==> src/rtl/multi_bank_result_ctrl_if.sv <==
// Bus bundle between the core/system requesters, the result SRAM banks and
// the multi-bank result controller.
interface multi_bank_result_ctrl_if #(
  parameter int NUM_BANKS  = 4,
  parameter int ADDR_WIDTH = 14,
  parameter int DATA_WIDTH = 32
);
  localparam int BW = $clog2(NUM_BANKS);

  logic                            sel;
  logic                            core_req;
  logic                            core_wen;
  logic [ADDR_WIDTH-1:0]           core_addr;
  logic                            sys_req;
  logic                            sys_wen;
  logic [ADDR_WIDTH-1:0]           sys_addr;
  logic                            burst_start;
  logic [ADDR_WIDTH-1:0]           burst_addr;
  logic [ADDR_WIDTH:0]             burst_len;
  logic                            burst_busy;
  logic                            burst_done;
  logic [NUM_BANKS-1:0]            cen;
  logic                            wen;
  logic [ADDR_WIDTH-BW-1:0]        bank_addr;
  logic [NUM_BANKS*DATA_WIDTH-1:0] q;
  logic [DATA_WIDTH-1:0]           rd_data;
  logic                            rd_valid;
  logic                            rd_src;

  modport slave (
    input  sel, core_req, core_wen, core_addr, sys_req, sys_wen, sys_addr,
           burst_start, burst_addr, burst_len, q,
    output burst_busy, burst_done, cen, wen, bank_addr, rd_data, rd_valid, rd_src
  );

  modport master (
    output sel, core_req, core_wen, core_addr, sys_req, sys_wen, sys_addr,
           burst_start, burst_addr, burst_len, q,
    input  burst_busy, burst_done, cen, wen, bank_addr, rd_data, rd_valid, rd_src
  );
endinterface

==> src/rtl/multi_bank_result_ctrl.sv <==
// N-bank result SRAM controller: flat-address decode, latency-tracked read
// return mux and a pre-emptible system burst-read engine.
module multi_bank_result_ctrl #(
  parameter int NUM_BANKS  = 4,
  parameter int ADDR_WIDTH = 14,
  parameter int DATA_WIDTH = 32,
  parameter int RD_LATENCY = 1
) (
  input logic                clk,
  input logic                rst_n,
  multi_bank_result_ctrl_if.slave bus
);
  localparam int BW = $clog2(NUM_BANKS);
  localparam int LW = ADDR_WIDTH - BW;

  typedef enum logic [1:0] {IDLE, BURST, DRAIN} state_t;

  state_t                          state;
  logic [ADDR_WIDTH-1:0]           ptr;
  logic [ADDR_WIDTH:0]             remaining;
  logic                            busy_q, done_q;

  logic                            acc_en, acc_wen, acc_src, burst_issue, rd_issue, pend;
  logic [ADDR_WIDTH-1:0]           acc_addr;
  logic [BW-1:0]                   bank_sel;

  logic [RD_LATENCY:1]             vld_pipe, src_pipe;
  logic [RD_LATENCY:1][BW-1:0]     bank_pipe;
  logic [DATA_WIDTH-1:0]           rd_word, rd_hold;

  // Core wins whenever sel=1; an active burst silently drops sys_req.
  always_comb begin
    acc_en      = 1'b0;
    acc_wen     = 1'b0;
    acc_src     = 1'b0;
    acc_addr    = '0;
    burst_issue = 1'b0;
    if (bus.sel) begin
      acc_en   = bus.core_req;
      acc_wen  = bus.core_wen;
      acc_addr = bus.core_addr;
    end else if (state == BURST) begin
      acc_en      = 1'b1;
      acc_src     = 1'b1;
      acc_addr    = ptr;
      burst_issue = 1'b1;
    end else begin
      acc_en   = bus.sys_req;
      acc_wen  = bus.sys_wen;
      acc_src  = 1'b1;
      acc_addr = bus.sys_addr;
    end
  end

  assign bank_sel      = acc_addr[ADDR_WIDTH-1 -: BW];
  assign rd_issue      = acc_en & ~acc_wen;
  assign bus.cen       = acc_en ? (NUM_BANKS'(1) << bank_sel) : '0;
  assign bus.wen       = acc_en & acc_wen;
  assign bus.bank_addr = acc_en ? acc_addr[LW-1:0] : '0;

  // System read still in flight that will not reach the output next cycle;
  // lets burst_done line up with the final burst rd_valid.
  always_comb begin
    pend = 1'b0;
    if (RD_LATENCY > 1) pend = rd_issue & acc_src;
    for (int k = 1; k < RD_LATENCY - 1; k++) pend = pend | src_pipe[k];
  end

  always_ff @(posedge clk or negedge rst_n) begin
    if (!rst_n) begin
      vld_pipe  <= '0;
      src_pipe  <= '0;
      bank_pipe <= '0;
      rd_hold   <= '0;
    end else begin
      vld_pipe[1]  <= rd_issue;
      src_pipe[1]  <= rd_issue & acc_src;
      bank_pipe[1] <= bank_sel;
      for (int k = 2; k <= RD_LATENCY; k++) begin
        vld_pipe[k]  <= vld_pipe[k-1];
        src_pipe[k]  <= src_pipe[k-1];
        bank_pipe[k] <= bank_pipe[k-1];
      end
      if (vld_pipe[RD_LATENCY]) rd_hold <= rd_word;
    end
  end

  always_comb begin
    rd_word = '0;
    for (int i = 0; i < NUM_BANKS; i++)
      if (bank_pipe[RD_LATENCY] == BW'(i)) rd_word = bus.q[i*DATA_WIDTH +: DATA_WIDTH];
  end

  assign bus.rd_valid = vld_pipe[RD_LATENCY];
  assign bus.rd_src   = src_pipe[RD_LATENCY];
  assign bus.rd_data  = vld_pipe[RD_LATENCY] ? rd_word : rd_hold;

  always_ff @(posedge clk or negedge rst_n) begin
    if (!rst_n) begin
      state     <= IDLE;
      ptr       <= '0;
      remaining <= '0;
      busy_q    <= 1'b0;
      done_q    <= 1'b0;
    end else begin
      done_q <= 1'b0;
      case (state)
        IDLE: if (bus.burst_start) begin
          if (bus.burst_len == '0) begin
            done_q <= 1'b1;
          end else begin
            state     <= BURST;
            busy_q    <= 1'b1;
            ptr       <= bus.burst_addr;
            remaining <= bus.burst_len;
          end
        end
        BURST: if (burst_issue) begin
          ptr       <= ptr + 1'b1;
          remaining <= remaining - 1'b1;
          if (remaining == (ADDR_WIDTH+1)'(1)) begin
            state  <= DRAIN;
            done_q <= ~pend;
          end
        end
        DRAIN: begin
          // done is raised in the final DRAIN cycle, then we fall back to IDLE
          if (done_q) begin
            state  <= IDLE;
            busy_q <= 1'b0;
          end else begin
            done_q <= ~pend;
          end
        end
        default: state <= IDLE;
      endcase
    end
  end

  assign bus.burst_busy = busy_q;
  assign bus.burst_done = done_q;
endmodule

==> src/flat_wrapper.sv <==
// flat-port wrapper written by rule: the top's interface ports become plain ports
module multi_bank_result_ctrl_flat 
#(
  parameter int NUM_BANKS  = 4,
  parameter int ADDR_WIDTH = 14,
  parameter int DATA_WIDTH = 32,
  parameter int RD_LATENCY = 1
)
  (clk, rst_n, bus_sel, bus_core_req, bus_core_wen, bus_core_addr, bus_sys_req, bus_sys_wen, bus_sys_addr, bus_burst_start, bus_burst_addr, bus_burst_len, bus_q, bus_burst_busy, bus_burst_done, bus_cen, bus_wen, bus_bank_addr, bus_rd_data, bus_rd_valid, bus_rd_src);
  multi_bank_result_ctrl_if #(.NUM_BANKS(NUM_BANKS), .ADDR_WIDTH(ADDR_WIDTH), .DATA_WIDTH(DATA_WIDTH)) bus_i ();
  input logic clk;
  input logic rst_n;
  input wire logic [$bits(bus_i.sel)-1:0] bus_sel;
  input wire logic [$bits(bus_i.core_req)-1:0] bus_core_req;
  input wire logic [$bits(bus_i.core_wen)-1:0] bus_core_wen;
  input wire logic [$bits(bus_i.core_addr)-1:0] bus_core_addr;
  input wire logic [$bits(bus_i.sys_req)-1:0] bus_sys_req;
  input wire logic [$bits(bus_i.sys_wen)-1:0] bus_sys_wen;
  input wire logic [$bits(bus_i.sys_addr)-1:0] bus_sys_addr;
  input wire logic [$bits(bus_i.burst_start)-1:0] bus_burst_start;
  input wire logic [$bits(bus_i.burst_addr)-1:0] bus_burst_addr;
  input wire logic [$bits(bus_i.burst_len)-1:0] bus_burst_len;
  input wire logic [$bits(bus_i.q)-1:0] bus_q;
  output wire logic [$bits(bus_i.burst_busy)-1:0] bus_burst_busy;
  output wire logic [$bits(bus_i.burst_done)-1:0] bus_burst_done;
  output wire logic [$bits(bus_i.cen)-1:0] bus_cen;
  output wire logic [$bits(bus_i.wen)-1:0] bus_wen;
  output wire logic [$bits(bus_i.bank_addr)-1:0] bus_bank_addr;
  output wire logic [$bits(bus_i.rd_data)-1:0] bus_rd_data;
  output wire logic [$bits(bus_i.rd_valid)-1:0] bus_rd_valid;
  output wire logic [$bits(bus_i.rd_src)-1:0] bus_rd_src;
  assign bus_i.sel = bus_sel;
  assign bus_i.core_req = bus_core_req;
  assign bus_i.core_wen = bus_core_wen;
  assign bus_i.core_addr = bus_core_addr;
  assign bus_i.sys_req = bus_sys_req;
  assign bus_i.sys_wen = bus_sys_wen;
  assign bus_i.sys_addr = bus_sys_addr;
  assign bus_i.burst_start = bus_burst_start;
  assign bus_i.burst_addr = bus_burst_addr;
  assign bus_i.burst_len = bus_burst_len;
  assign bus_i.q = bus_q;
  assign bus_burst_busy = bus_i.burst_busy;
  assign bus_burst_done = bus_i.burst_done;
  assign bus_cen = bus_i.cen;
  assign bus_wen = bus_i.wen;
  assign bus_bank_addr = bus_i.bank_addr;
  assign bus_rd_data = bus_i.rd_data;
  assign bus_rd_valid = bus_i.rd_valid;
  assign bus_rd_src = bus_i.rd_src;
  multi_bank_result_ctrl #(.NUM_BANKS(NUM_BANKS), .ADDR_WIDTH(ADDR_WIDTH), .DATA_WIDTH(DATA_WIDTH), .RD_LATENCY(RD_LATENCY)) u_core (.clk(clk), .rst_n(rst_n), .bus(bus_i));
endmodule
==> config.mk <==
export PLATFORM = ihp-sg13g2
export DESIGN_NAME = multi_bank_result_ctrl_flat
export DESIGN_NICKNAME = d
export VERILOG_FILES = /design/src/rtl/multi_bank_result_ctrl_if.sv /design/src/rtl/multi_bank_result_ctrl.sv /design/src/flat_wrapper.sv
export SDC_FILE = /design/constraint.sdc
export NUM_CORES = 1
export LEC_CHECK = 0
export ABC_AREA = 1
export BUFFER_PORTS_ARGS = -buffer_cell sg13g2_buf_2
export CAP_MARGIN = 20
export CORE_ASPECT_RATIO = 1.5
export CORE_MARGIN = 22
export CORE_UTILIZATION = 52
export DETAILED_ROUTE_END_ITERATION = 8
export PLACE_DENSITY = 0.89
export SYNTH_ARGS = -nofsm -noshare
export SYNTH_HDL_FRONTEND = slang
export SYNTH_SLANG_ARGS = --single-unit
==> constraint.sdc <==
create_clock -name clk -period 1.97 [get_ports clk]
set_input_delay 0.394 -clock clk [delete_from_list [all_inputs] [get_ports clk]]
set_output_delay 0.394 -clock clk [all_outputs]
set_load 0.01 [all_outputs]
==> results_dict.tcl, run 1 <==
set metrics [dict create \
    pwr-share-clk_pct 29.1 \
    violations "fanout limit" \
    hold_buffers 0 \
    drc 0 \
    r2r-end "u_core.ptr[1]$_DFFE_PN0P_" \
    powerDensity_mw_per_mm2 536 \
    hold_viol_final 0 \
    fp.coreArea_mm2 0.0147 \
    worstRegToRegCells 11 \
    seqPwrFrac_pct 45.5 \
    floorplan.rows 39 \
    drt-initial-drc-count 456 \
    reg2reg_slack_ns 0.48 \
    cp_slowest_cell "dfrbpq_1" \
    fin_util_pct 74.9 \
    cpPeakStageDelay_ns 0.23 \
    pre_cts_slack_ns 0.233 \
    setup_viol 0 \
    cap_violations 0 \
    drive_above_1_share_pct 33.3 \
    clk_latency_ns 0.30 \
    yosys.area_share.simple_pct 18.8 \
    cpLargestDelayFamily "buffers and inverters" \
    start_kind "flip-flop" \
    max-vdd-ir-drop_v 0.00612 \
    syn-cell-area_mm2 0.00780 \
    wl_metal4_um 1140 \
    hpwlAfterDp_um 20900 \
    hold-path-endpoint "u_core.ptr[1]$_DFFE_PN0P_" \
    dieArea_mm2 0.0279 \
    max_freq_ghz 0.532 \
    arrival_ns 1.48 \
    start_util_pct 53.0 \
    gr-total-overflow 0 \
    relSlewSlack_pct 88.7 \
    synthXorXnorAreaFrac_pct 0.186 \
    wl_metal3_um 11400 \
    synthMuxAreaShare_pct 0 \
    drt_pass1_iterations 4 \
    routedWlPerCell_um 28.4 \
    fin_crit_sh_pct 95.3 \
    synth_comb_area_leader "compound AO/OA/AOI/OAI gates" \
    cpMostUsedCell "buf_1" \
    die_w_um 144 \
    routed.top_layer "Metal5" \
    pin_count 246 \
    setup_ws_ns 0.0919 \
    end_kind "primary output" \
    final.fill_count 667 \
    crit_fanout 8 \
    area_growth_pct 41.3 \
    drv_fanout 1 \
    status "finished, violations left" \
    grt_pass1_wl_um 36500 \
    path_cells "nor2b_1 -> buf_1 -> buf_1 -> a22oi_1 -> a21oi_1 -> a21o_1 -> buf_2" \
    min_period_ns 1.88 \
    clock_tree.root_cell "buf_8" \
    htree_levels 4 \
    clock_skew_ns 0.00816 \
    p_int_mw 4.36 \
    rr_startpoint "u_core.state[1]$_DFFE_PN0P_" \
    hp-start "bus_burst_addr[1]" \
    switchingPower_mw 1.55 \
    avgSynthCellArea_um2 13.8 \
    path_clk_slew_ns 0.03 \
    slew_viol_final 0 \
    grt_max_degree 17 \
    routed_wl_um 24700 \
    yosysWarnings 1 \
    yosysSeqAreaShare_pct 43.3 \
    p_leak_nw 317 \
    worstHoldPathType "input port to flip-flop" \
    cts-buffers-inserted 17 \
    grt_pass1_vias 4995 \
    switching_share_pct 26.2 \
    cts_max_path_buffers 2 \
    synth_cell_types 29 \
    critPathBufInv 3 \
    via_count 5398 \
    syn_inst 565 \
    fp.dieH_um 194 \
    portBuffers 245 \
    worst_pin_slew_ns 0.283 \
    cts_tree "built" \
    synth-compound-area-share_pct 28.6 \
    ys_ff_latch 69 \
    place_congestion 0.673 \
    hold_depth 3 \
    nNetsFinal 1052 \
    grt_use_total_pct 11.9 \
    crit_required_ns 1.58 \
    antenna_cells 0 \
    tapCellCount 0 \
    cts.sinks 69 \
    wl_metal2_um 12200 \
    ant_nets 0 \
    comb_power_share_pct 25.4 \
    antenna_found_initial 0 \
    synth_nets 758 \
    worstSetupPathType "flip-flop to primary output" \
    vias_per_cell 6.22 \
]
-- power groups by stage --
stage	registers (mW)	logic, mW	clock network, mW
CTS	2.69	1.47	1.73
global route	2.72	1.65	1.79
global placement	2.68	1.40	0
finish	2.69	1.50	1.72
floorplan	2.65	0.865	0
detailed placement	2.70	1.46	0
-- Yosys cell counts (all sizes together) --
cell type	count	area (µm²)
or2	1	9.07
nand3b	2	25.4
a22oi	54	586
dfrbpq	69	3380
nor3	7	85.3
inv	71	396
nand3	8	72.6
a21o	12	152
xnor2	1	14.5
nor4	4	43.5
nor2b	32	294
nand2b	13	123
buf	38	318
and2	1	9.07
a21oi	66	610
nor2	49	381
a221oi	25	363
o21ai	57	517
nand2	51	377
nand4	4	43.5
-- layer usage --
layer	track usage, %	up-vias
Metal1	-	2622
Metal2	30.4	2538
Metal3	18.7	234
Metal4	0.0686	4
Metal5	0	-
-- logic make-up (layout without fill, tap and decap cells) --
family / count (synthesis) / after routing
xor+xnor: 1 / 1
simple gates: 172 / 172
compound gates: 214 / 214
flops: 69 / 69
buf+inv: 109 / 412
-- layout by cell type, fill, tap and decap left out, drive strengths merged --
cell type,count
a21o,12
a21oi,66
a221oi,25
a22oi,54
and2,1
buf,330
dfrbpq,69
inv,82
nand2,51
nand2b,13
nand3,8
nand3b,2
nand4,4
nor2,49
nor2b,32
nor3,7
nor4,4
o21ai,57
or2,1
xnor2,1
-- flip-flops by register name (all words and copies together) (netlist names) --
| name | flops |
|---|---|
| u_core.bus.rd_src | 1 |
| u_core.ptr | 14 |
| u_core.rd_hold | 32 |
| u_core.bus.rd_valid | 1 |
| u_core.bank_pipe | 2 |
| u_core.state | 2 |
| u_core.bus.burst_done | 1 |
| u_core.remaining | 15 |
| u_core.bus.burst_busy | 1 |
-- per-stage QoR --
stage / instance area [µm²] / hold WS, ns / setup TNS [ns] / cells / power [mW]
global placement: 10200 / 0.279 / 0 / 838 / 4.08
finish: 11000 / 0.282 / 0 / 868 / 5.91
CTS: 11000 / 0.264 / 0 / 866 / 5.90
floorplan: 7800 / 0.267 / 0 / 565 / 3.51
global route: 11000 / 0.257 / -0.00465 / 868 / 6.17
detailed placement: 10200 / 0.300 / 0 / 838 / 4.15
-- final cells by class --
type	count	area, µm²	share of cell area (%)
repair buffers	313	2720	24.7
multi-input cells	387	3710	33.7
clock inverters	11	59.9	0.543
inverters	71	397	3.60
clock buffers	17	749	6.80
flip-flops and latches	69	3380	30.7
-- worst max-delay path by stage --
stage,startpoint,to,slack [ns],depth (start not counted)
after floorplan,bus_sel,bus_bank_addr[10],0.42,9
after global placement,bus_sel,bus_bank_addr[2],0.28,8
after detailed placement,bus_sel,bus_bank_addr[1],0.23,8
after CTS,u_core.state[0]$_DFFE_PN0P_,bus_bank_addr[4],0.04,10
after global routing,u_core.state[0]$_DFFE_PN0P_,bus_bank_addr[4],-0.005,10
final,u_core.bank_pipe[0]$_DFF_PN0_,bus_rd_data[22],0.09,7
-- timing repair --
action | in CTS | in global routing
cloned | 0 | 0
setup buffers | 0 | 2
endpoints found under the setup margin | 1 | 20
resized for setup | 1 | 4
pin swaps | 0 | 1
-- worst min-delay path, cell delays in order --
cell     delay, ns
buf_2         0.06
a21oi_1       0.06
nor2_1        0.03
Power figures use the tool's default switching activity.
==> run 2: changes to the inputs <==
==> constraint.sdc (replaced) <==
create_clock -name clk -period 1.97 [get_ports clk]
set_input_delay 0.0985 -clock clk [delete_from_list [all_inputs] [get_ports clk]]
set_output_delay 0.0985 -clock clk [all_outputs]
set_load 0.01 [all_outputs]
==> run 2 against run 1 <==
The flow still finishes with violations (fanout limit). Critical path depth rose by 4. Via count is 2.2% lower. Clock skew fell by 0.0020 ns. Total power fell by 0.25%. Largest power group unchanged. Non-clock buffer count shrank 4. Register-to-register slack got worse by 0.06 ns. Wire length is 1.7% lower. Sequential cell count did not move. Combinational power barely moved. Setup slack improved by 0.068 ns. Critical path type is now input port to primary output. Global-route usage down 0.11 points. Final area did not move.
==> results_dict.tcl, run 2 (synthesis gave the netlist of run 1 again) <==
set metrics [dict create \
    slew_viol_final 0 \
    regMostFlops "u_core.rd_hold" \
    worst_pin_slew_ns 0.382 \
    max_freq_ghz 0.553 \
    routed_wl_um 24300 \
    violations "fanout limit" \
    drive_above_1_share_pct 33.1 \
    clk_latency_ns 0.29 \
    hold_viol_final 0 \
    gr-total-overflow 0 \
    min_period_ns 1.81 \
    fin_setup_tns_ns 0 \
    end_kind "primary output" \
    post-route-cell-area_mm2 0.0110 \
    grt_pass1_vias 5000 \
    fin_crit_sh_pct 91.9 \
    cts-buffers-inserted 17 \
    pre_cts_slack_ns 0.476 \
    max-vdd-ir-drop_v 0.00848 \
    clock_skew_ns 0.00615 \
    r2r-end "u_core.ptr[1]$_DFFE_PN0P_" \
    fp.dieH_um 194 \
    portBuffers 245 \
    largest_register_ffs 32 \
    drc 0 \
    grt_max_degree 17 \
    pin_count 246 \
    top_regs "u_core.rd_hold x32, u_core.remaining x15, u_core.ptr x14" \
    final_cells 864 \
    worstRegToRegCells 11 \
    antenna_cells 0 \
    path_clk_slew_ns 0.03 \
    rsz0062_at_grt "false" \
    most-common-layout-cells "buf_2 (247), inv_1 (76), dfrbpq_1 (69)" \
    die_w_um 144 \
    area_growth_pct 41.3 \
    grt_pass1_wl_um 36100 \
    vias_per_cell 6.11 \
    start_kind "input port" \
    mostFrequentLayoutCell "buf_2" \
    status "finished, violations left" \
    final.fill_count 643 \
    p_leak_nw 325 \
    antenna_found_initial 0 \
    powerDensity_mw_per_mm2 535 \
    dp.cells 832 \
    setup_ws_ns 0.160 \
    setup_viol 0 \
    dieArea_mm2 0.0279 \
    cap_violations 0 \
    cts_setup_buffers 0 \
    floorplan.rows 39 \
    crit_fanout 8 \
    worstSetupPathType "input port to primary output" \
    clock_tree.root_cell "buf_8" \
    ant_nets 0 \
    nNetsFinal 1048 \
    start_util_pct 53.0 \
    hpwlAfterDp_um 20500 \
    drt-initial-drc-count 436 \
    cts.sinks 69 \
    reg2reg_slack_ns 0.42 \
    crit_required_ns 1.87 \
    tapCellCount 0 \
    drv_fanout 1 \
    dpl_cell_area_mm2 0.0101 \
    cts_max_path_buffers 2 \
    routedWlPerCell_um 28.1 \
    rr_startpoint "u_core.state[0]$_DFFE_PN0P_" \
    place_congestion 0.676 \
    relSlewSlack_pct 84.8 \
    fp.coreArea_mm2 0.0147 \
    grt_use_total_pct 11.8 \
    drt_pass1_iterations 5 \
    worstHoldPathType "input port to asynchronous set/reset pin" \
    cts_tree "built" \
    via_count 5280 \
    arrival_ns 1.71 \
    htree_levels 4 \
]
-- run 2: cell count changes in the layout (fill, tap and decap cells not counted), sizes merged --
cell and delta:
dlygate4sd3 +4, buf -8
-- run 2: critical path: stages --
cell,delay (ns)
dlygate4sd3_1,0.38
buf_2,0.12
inv_1,0.07
buf_2,0.15
buf_1,0.14
buf_1,0.14
buf_1,0.16
buf_1,0.18
o21ai_1,0.09
a21oi_1,0.09
buf_2,0.11
-- run 2: stage by stage --
| stage | utilization [%] | power (mW) | hold slack (ns) |
|---|---|---|---|
| after floorplan | - | 3.51 | 0.196 |
| after global placement | 68.9 | 4.08 | 0.277 |
| after detailed placement | 68.9 | 4.15 | 0.282 |
| after CTS | 74.9 | 5.90 | 0.00302 |
| after global routing | 74.9 | 6.16 | 0.00363 |
| final | 74.9 | 5.90 | 0.0202 |
-- run 2: layout make-up --
| cell class | count | area, µm² | area share, % |
|---|---|---|---|
| Inverter | 71 | 397 | 3.60 |
| Sequential cell | 69 | 3380 | 30.7 |
| Multi-Input combinational cell | 387 | 3710 | 33.6 |
| Clock inverter | 11 | 59.9 | 0.543 |
| Timing Repair Buffer | 309 | 2730 | 24.7 |
| Clock buffer | 17 | 749 | 6.80 |
-- run 2: metal layers --
layer	wire, µm	track usage, %	share of wire (%)	vias to the layer above
Metal1	-	-	-	2611
Metal2	11800	30.3	49	2438
Metal3	11300	18.3	46	229
Metal4	1190	0.154	4.9	2
Metal5	3	0	0.012	-
-- run 2: timing repair --
item,4_1_cts,5_1_grt
setup endpoints to repair,0,2
hold buffers,4,0
gates resized for setup,0,1
hold endpoints to repair,4,0
-- run 2: worst max-delay path by stage --
stage	slack [ns]	startpoint	cells after the start	to
after global placement	0.59	u_core.state[0]$_DFFE_PN0P_	11	u_core.ptr[1]$_DFFE_PN0P_
after CTS	0.16	u_core.state[0]$_DFFE_PN0P_	11	bus_bank_addr[2]
final	0.16	bus_sel	11	bus_bank_addr[2]
after global routing	0.05	u_core.state[0]$_DFFE_PN0P_	9	bus_bank_addr[8]
after detailed placement	0.48	u_core.state[0]$_DFFE_PN0P_	11	u_core.ptr[1]$_DFFE_PN0P_
after floorplan	0.85	u_core.ptr[1]$_DFFE_PN0P_	8	u_core.ptr[12]$_DFFE_PN0P_
-- run 2: power by group --
group	total [mW]	switching, mW	internal, mW
Sequential	2.68	0.172	2.51
Combinational	1.50	0.880	0.618
Clock	1.71	0.485	1.23
==> run 3: changes to the inputs <==
--- a/config.mk
+++ b/config.mk
@@ -13,6 +13,7 @@
 export CORE_UTILIZATION = 52
 export DETAILED_ROUTE_END_ITERATION = 8
 export PLACE_DENSITY = 0.89
+export RECOVER_POWER = 100
 export SYNTH_ARGS = -nofsm -noshare
 export SYNTH_HDL_FRONTEND = slang
 export SYNTH_SLANG_ARGS = --single-unit
==> run 3 against run 2 <==
The run still ends with fanout limit unresolved. Clock power is essentially flat. Final area shrank 1.1%. Die area is the same. Sequential share of layout area grew 0.34 points. Largest cell class unchanged. Largest power group unchanged. Highest routed layer is now Metal4.
==> results_dict.tcl, run 3 (synthesis gave the netlist of run 1 again) <==
set metrics [dict create \
    mostFrequentLayoutCell "buf_2" \
    antenna_cells 0 \
    nNetsFinal 1048 \
    worstSetupPathType "input port to primary output" \
    top_regs "u_core.rd_hold x32, u_core.remaining x15, u_core.ptr x14" \
    pre_cts_slack_ns 0.476 \
    fin_setup_tns_ns 0 \
    die_w_um 144 \
    grt_use_metal3_pct 18.3 \
    dpl_cell_area_mm2 0.0101 \
    largest_register_ffs 32 \
    start_kind "input port" \
    setup_ws_ns 0.161 \
    grtUsagemetal2_pct 30.3 \
    tapCellCount 0 \
    grt_pass1_wl_um 36100 \
    cts-buffers-inserted 17 \
    cpLargestDelayFamily "buffers and inverters" \
    slew_viol_final 0 \
    start_util_pct 53.0 \
    place_congestion 0.676 \
    cts_tree "built" \
    area_growth_pct 39.7 \
    worstHoldPathType "input port to flip-flop" \
    p_leak_nw 322 \
    grt_pass1_vias 5000 \
    cpMostUsedCell "buf_1" \
    crit_required_ns 1.87 \
    drive_above_1_share_pct 26.2 \
    fin_crit_sh_pct 91.8 \
    cp_slowest_cell "dlygate4sd3_1" \
    path_clk_slew_ns 0.03 \
    ant_nets 0 \
    cts_max_path_buffers 2 \
    clock_tree.root_cell "buf_8" \
    final_cells 864 \
    htree_levels 4 \
    drc 0 \
    drv_fanout 1 \
    violations "fanout limit" \
    routedWlPerCell_um 28.1 \
    cts_setup_buffers 0 \
    end_kind "primary output" \
    cpPeakStageDelay_ns 0.37 \
    fp.dieH_um 194 \
    drt_pass1_iterations 5 \
    routed_wl_um 24200 \
    dp.cells 832 \
    portBuffers 245 \
    clock_skew_ns 0.00590 \
    status "finished, violations left" \
    cts.sinks 69 \
    via_count 5314 \
    gr-total-overflow 0 \
    hold_viol_final 0 \
    floorplan.rows 39 \
    pin_count 246 \
    post-route-cell-area_mm2 0.0109 \
    seq_area_mm2 0.00338 \
    reg2reg_slack_ns 0.25 \
    powerDensity_mw_per_mm2 535 \
    clk_latency_ns 0.29 \
    grt_max_degree 17 \
    grt_use_total_pct 11.8 \
    drt-initial-drc-count 464 \
    final.fill_count 685 \
    cap_violations 0 \
    grtUsagemetal4_pct 0.154 \
    max-vdd-ir-drop_v 0.00720 \
    multi_input_area_mm2 0.00369 \
    arrival_ns 1.71 \
    path_cells "dlygate4sd3_1 -> buf_2 -> inv_1 -> buf_2 -> buf_1 -> buf_1 -> buf_1 -> buf_1 -> o21ai_1 -> a21oi_1 -> buf_1" \
    fp.coreArea_mm2 0.0147 \
    dieArea_mm2 0.0279 \
    critPathBufInv 9 \
    relSlewSlack_pct 84.8 \
    min_period_ns 1.81 \
    most-common-layout-cells "buf_2 (193), buf_1 (112), inv_1 (77)" \
    antenna_found_initial 0 \
    power.total_mw 5.83 \
    regMostFlops "u_core.rd_hold" \
    grt_busiest_layer "Metal2" \
    worst_pin_slew_ns 0.381 \
    setup_viol 0 \
    hpwlAfterDp_um 20500 \
    rsz0062_at_grt "false" \
    crit_fanout 8 \
    max_freq_ghz 0.553 \
    vias_per_cell 6.15 \
]
[run 3: cell count changes in the layout (fill, tap and decap cells not counted)]
cell / delta
a21oi_2: -1
buf_1: +54
inv_1: +1
nor2_2: -2
buf_2: -54
nand2b_1: +1
a21oi_1: +1
nor2b_2: -1
nor2b_1: +1
nor2_1: +2
inv_2: -1
nand2b_2: -1
[run 3: where the power goes]
| group | internal (mW) | switching, mW | total [mW] |
|---|---|---|---|
| Clock | 1.23 | 0.483 | 1.71 |
| Combinational | 0.563 | 0.873 | 1.44 |
| Sequential | 2.51 | 0.172 | 2.69 |
| Total | 4.30 | 1.53 | 5.83 |
[run 3: routing by layer]
metal,up-vias,wire (µm)
Metal3,244,11200
Metal1,2609,-
Metal2,2461,11800
Metal5,-,0
Metal4,0,1180
[run 3: repair_timing]
action | 4_1_cts | 5_1_grt
hold endpoints to repair | 4 | 0
setup endpoints to repair | 0 | 2
hold buffers | 4 | 0
gates resized for setup | 0 | 1
[run 3: worst paths after layout]
path | startpoint | end | cells past startpoint
hold / removal | bus_burst_start | u_core.bus.burst_done$_DFF_PN0_ | 2
hold reg to reg | u_core.bus.burst_busy$_DFFE_PN0P_ | u_core.bus.burst_busy$_DFFE_PN0P_ | 2
min in group asynchronous | rst_n | u_core.ptr[13]$_DFFE_PN0P_ | 1
max in group asynchronous | rst_n | u_core.remaining[12]$_DFFE_PN0P_ | 3
setup / recovery | bus_sel | bus_bank_addr[2] | 11
setup reg to reg | u_core.state[0]$_DFFE_PN0P_ | u_core.ptr[1]$_DFFE_PN0P_ | 11
[run 3: metrics by stage]
| stage | hold slack [ns] | util (%) |
|---|---|---|
| global placement | 0.277 | 68.9 |
| floorplan | 0.196 | - |
| global route | 0.00516 | 74.1 |
| detailed placement | 0.282 | 68.9 |
| CTS | 0.00302 | 74.9 |
| finish | 0.0243 | 74.1 |
[run 3: layout make-up]
class,instances,area share [%]
multi-input combinational,387,33.8
sequential,69,31.0
timing repair buffer,309,24.1
clock buffer,17,6.87
inverter,71,3.63
clock inverter,11,0.549
